**src/rtl/uart_pkg.sv**
```systemverilog
// Shared UART timing helpers: rounding divider math and divider sanity check,
// used by the baud generator and available to the transmitter and receiver.
package uart_pkg;

  localparam int unsigned MIN_DIV = 2;

  // Integer divide rounded to nearest, for clock-to-baud divider ratios.
  function automatic int unsigned round_div(input int unsigned num, input int unsigned den);
    return (num + den / 2) / den;
  endfunction

  function automatic bit div_ok(input int unsigned div);
    return div >= MIN_DIV;
  endfunction

endpackage

```
**src/rtl/baud_gen_if.sv**
```systemverilog
// Timing strobes from the baud generator to the UART transmitter and receiver.
interface baud_gen_if;
  logic Tx_en;
  logic Rx_en;

  modport master (output Tx_en, output Rx_en);
  modport slave  (input  Tx_en, input  Rx_en);
endinterface

```
**src/rtl/clk_div_strobe.sv**
```systemverilog
// Free-running divide-by-DIV counter emitting a registered one-cycle strobe
// on every DIV-th clock after reset release.
module clk_div_strobe
  import uart_pkg::*;
#(
    parameter int unsigned DIV = 2
) (
    input  logic clk,
    input  logic reset,
    output logic strobe
);

    localparam int unsigned         CNT_W    = $clog2(DIV);
    localparam logic [CNT_W-1:0]    CNT_LAST = CNT_W'(DIV - 1);

    if (!div_ok(DIV)) begin : g_div_too_small
        $error("clk_div_strobe: DIV must be at least 2");
    end

    logic [CNT_W-1:0] cnt_d, cnt_q;
    logic             strobe_d, strobe_q;

    always_comb begin
        // NOTE: every output gets a default first so no path leaves it unassigned (no latch).
        cnt_d    = cnt_q + 1'b1;
        strobe_d = 1'b0;
        if (cnt_q == CNT_LAST) begin
            cnt_d    = '0;
            strobe_d = 1'b1;
        end
    end

    always_ff @(posedge clk or negedge reset) begin
        if (!reset) begin
            // NOTE: non-blocking so every flop samples pre-edge values regardless of statement order.
            cnt_q    <= '0;
            strobe_q <= 1'b0;
        end else begin
            cnt_q    <= cnt_d;
            strobe_q <= strobe_d;
        end
    end

    assign strobe = strobe_q;

endmodule

```
**src/rtl/baud_gen.sv**
```systemverilog
// UART baud-rate enable generator: Tx_en once per bit, Rx_en RX_OVERSAMPLE
// times per bit, each from its own free-running divider.
module baud_gen
  import uart_pkg::*;
#(
    parameter int unsigned CLK_FREQ_HZ   = 10_000_000,
    parameter int unsigned BAUD          = 9600,
    parameter int unsigned RX_OVERSAMPLE = 1
) (
    input  logic              clk,
    input  logic              reset,
    baud_gen_if.master        bg
);

    localparam int unsigned TX_DIV = round_div(CLK_FREQ_HZ, BAUD);
    localparam int unsigned RX_DIV = round_div(CLK_FREQ_HZ, BAUD * RX_OVERSAMPLE);

    if (RX_OVERSAMPLE != 1 && RX_OVERSAMPLE != 16) begin : g_bad_oversample
        $error("baud_gen: RX_OVERSAMPLE must be 1 or 16");
    end

    clk_div_strobe #(.DIV(TX_DIV)) u_tx_div (
        .clk    (clk),
        .reset  (reset),
        .strobe (bg.Tx_en)
    );

    clk_div_strobe #(.DIV(RX_DIV)) u_rx_div (
        .clk    (clk),
        .reset  (reset),
        .strobe (bg.Rx_en)
    );

endmodule

```
**src/flat_wrapper.sv**
```systemverilog
// flat-port wrapper written by rule: the top's interface ports become plain ports
module baud_gen_flat import uart_pkg::*;
#(
    parameter int unsigned CLK_FREQ_HZ   = 10_000_000,
    parameter int unsigned BAUD          = 9600,
    parameter int unsigned RX_OVERSAMPLE = 1
)
  (clk, reset, bg_Tx_en, bg_Rx_en);
  baud_gen_if bg_i ();
  input  logic clk;
  input  logic reset;
  output wire logic [$bits(bg_i.Tx_en)-1:0] bg_Tx_en;
  output wire logic [$bits(bg_i.Rx_en)-1:0] bg_Rx_en;
  assign bg_Tx_en = bg_i.Tx_en;
  assign bg_Rx_en = bg_i.Rx_en;
  baud_gen #(.CLK_FREQ_HZ(CLK_FREQ_HZ), .BAUD(BAUD), .RX_OVERSAMPLE(RX_OVERSAMPLE)) u_core (.clk(clk), .reset(reset), .bg(bg_i));
endmodule
```
**config.mk**
```make
export PLATFORM = ihp-sg13g2
export DESIGN_NAME = baud_gen_flat
export DESIGN_NICKNAME = d
export VERILOG_FILES = /design/src/rtl/uart_pkg.sv /design/src/rtl/baud_gen_if.sv /design/src/rtl/clk_div_strobe.sv /design/src/rtl/baud_gen.sv /design/src/flat_wrapper.sv
export SDC_FILE = /design/constraint.sdc
export NUM_CORES = 1
export LEC_CHECK = 0
export BUFFER_PORTS_ARGS = -buffer_cell sg13g2_buf_2
export CORE_AREA = 20 20 83 86
export DETAILED_ROUTE_END_ITERATION = 10
export DIE_AREA = 0 0 103 106
export PLACE_DENSITY = 0.67
export SLEW_MARGIN = 20
export SYNTH_ARGS = -nofsm -noshare
export SYNTH_HDL_FRONTEND = slang
export SYNTH_SLANG_ARGS = --single-unit
export TNS_END_PERCENT = 100
```
**constraint.sdc**
```tcl
create_clock -name clk -period 0.8 [get_ports clk]
set_input_delay 0.08 -clock clk [delete_from_list [all_inputs] [get_ports clk]]
set_output_delay 0.08 -clock clk [all_outputs]
set_load 0.1 [all_outputs]
```
==> results.ini <==
[drt]
drt_iter0_markers=31
routed_wl_um=2510
wl_per_cell_um=20.3
wl_metal4_um=33
num_vias=713
wl_metal2_um=1390
vias_per_cell=5.75
drc_errors=0
dr_wl_metal3_um=1090
drtAntennaViolNets=0
dr.pass1.iters=4

[timing]
timing.fmax_mhz=1190
drv_fanout=0
setup_viol=7
worst_pin_slew_ns=0.215
rsz0062_at_grt=yes
setup_slack_ns=-0.0437
drv_slew=0
post-route-period-util=1.05
slew_headroom=0.914
finalHoldViolCount=0
min_period_ns=0.844
hold_ws_ns=0.109
skew_ns=0.00382

[yosys]
synth_area_leaders=dfrbpq_1 (64%), xnor2_1 (14%), nand2_1 (3.1%), nor4_1 (2.9%), nand4_1 (2.4%)
synth_top_area_cell=dfrbpq_1
ys_seq_area_frac=0.635
syn_nets=89
netlist.area_leader.share=0.635
ys_types=15
yosysWarnings=1
synthFlopType=dfrbpq_1
ys_seq_elements=24
yosysMostFrequentCell=dfrbpq_1
syn-instance-count=87
synth_area_sq_um=1850
ys_top_cells_by_count=dfrbpq_1 (24), xnor2_1 (18), nand2_1 (8), inv_1 (6), nor2_1 (6)
syn-mean-instance-area_sq_um=21.3

[global_routing]
gr-total-overflow=0
grt_usage=0.0370
grt_max_degree=9
antenna_found_initial=0
grt_pass1_wl_um=4300
grt_pass1_vias=759

[layout]
antennaDiodeCount=0
fin_area_sq_um=2250
final_util=0.595
flow.area_growth_from_synthesis_pct=21.4
drive_above_1_share=0.282
n_fill_cell=184
nets=125

[run_status]
violations=setup timing
status=finished, violations left

[floorplanning]
io_pins=4
start_util=0.490
dieArea_sq_um=10900
die_height_um=106
dieWidth_um=103
std_cell_rows=16
taps=0
fp.coreArea_sq_um=3770

[clocking]
clock_path_buffers=2
insertion_delay_ns=0.20
root_buffer=buf_2
cts_max_level=2
cts_hold_buf=0
cts_tree=done
path_clk_slew_ns=0.07
clock_sinks=24
numCtsBuffers=5

[power_and_ir_drop]
powerDensity_nw_per_um2=897
power.switching_mw=0.270
clkPwrFrac=0.209
pwr-share-seq=0.780
p_int_mw=1.75
p_total_mw=2.02
leakagePower_nw=110
comb_power_share=0.011
p_sw_frac=0.134
ir_drop_mv=5.42

[setup_path]
crit_buf_inv=1
cp_slowest_cell=and4_2
worstPathCellList=and4_2 > buf_2 > and3_1 > xor2_1
critPathMaxFanout=3
cp.arrival_ns=0.93
end_kind=flop
start_kind=flop
critPathMaxStageDelay_ns=0.22
critical_path.top_delay_family=simple AND/OR/NAND/NOR gates
critical_path_class=flop to flop
required_ns=0.89

[run]
maxCapViolCount=0

[worst_hold_path]
min_path_type=primary input to async pin

[place]
dpl.hpwl_um=1750
place_area_sq_um=2070
gp_congestion=0.453
pre_cts_slack_ns=-0.0475
portBuffers=3

## cells in the final DEF, fill, tap and decap left out, drive strengths merged
master | synthesis | layout
nor4 | 5 | 5
dfrbpq | 24 | 24
nor2 | 7 | 7
nor3 | 2 | 2
or2 | 1 | 1
nand4 | 4 | 4
xor2 | 2 | 2
nand2 | 8 | 8
buf | 1 | 38
inv | 6 | 6
and4 | 2 | 2
nand3 | 4 | 4
xnor2 | 18 | 18
and3 | 3 | 3
## power groups by stage
stage          Clock, mW  Sequential [mW]  Combinational [mW]
6_report           0.421             1.57              0.0226
5_1_grt            0.475             1.57              0.0252
4_1_cts            0.428             1.57              0.0235
3_5_place_dp           0             1.60              0.0231
3_3_place_gp           0             1.60              0.0228
2_1_floorplan          0             1.60          0.00000898
## stage by stage
step                      cells  setup TNS (ns)
after floorplan              87          -0.167
after global placement      113         -0.0997
after detailed placement    113          -0.255
after CTS                   123          -0.212
after global routing        124          -0.882
final                       124          -0.181
## worst register-to-register path, stage by stage (launching register included)
cell	delay, ns
dfrbpq_1	0.20
and4_2	0.22
buf_2	0.10
and3_1	0.12
xor2_1	0.09
## routing by layer
metal / share of wire / global-route usage / vias up
Metal5: 0 / 0 / -
Metal2: 0.55 / 0.0966 / 320
Metal4: 0.013 / 0 / 0
Metal1: - / - / 384
Metal3: 0.43 / 0.0573 / 9
## final cells by class
cell class / count / area, sq um / share of cell area
flip-flops and latches: 24 / 1190 / 0.528
clock buffers: 8 / 67.1 / 0.0299
inverters: 6 / 34.5 / 0.0153
multi-input cells: 56 / 697 / 0.310
repair buffers: 30 / 261 / 0.116
## registers in the layout (all words and copies together) (netlist names)
signal,flops
u_core.u_tx_div.cnt_q,11
u_core.u_rx_div.strobe,1
u_core.u_rx_div.cnt_q,11
u_core.u_tx_div.strobe,1
## cells by family after synthesis
family,count (synthesis),share of synthesized area
XOR/XNOR,20,0.157
AND/OR/NAND/NOR,36,0.185
flip-flops,24,0.635
buffers and inverters,7,0.0225
## path summary, 6_finish.rpt
path | endpoint | from | slack, ns | cells past startpoint
worst max-delay path | u_core.u_tx_div.cnt_q[9]$_DFF_PN0_ | u_core.u_tx_div.cnt_q[0]$_DFF_PN0_ | -0.04 | 4
worst min-delay path | u_core.u_tx_div.cnt_q[8]$_DFF_PN0_ | reset | 0.11 | 1
worst max register to register | u_core.u_tx_div.cnt_q[9]$_DFF_PN0_ | u_core.u_tx_div.cnt_q[0]$_DFF_PN0_ | -0.04 | 4
worst min register to register | u_core.u_rx_div.cnt_q[9]$_DFF_PN0_ | u_core.u_rx_div.cnt_q[9]$_DFF_PN0_ | 0.31 | 1
max in group asynchronous | u_core.u_rx_div.cnt_q[1]$_DFF_PN0_ | reset | 0.52 | 2
min in group clk | u_core.u_rx_div.cnt_q[9]$_DFF_PN0_ | u_core.u_rx_div.cnt_q[9]$_DFF_PN0_ | 0.31 | 1
## what timing repair did
item,CTS,global route
setup endpoints to repair,11,18
resized for setup,5,11
pin swaps,7,4
setup buffers,2,1
hold endpoints to repair,0,0
Note: power is estimated with default switching activity, not from simulation.
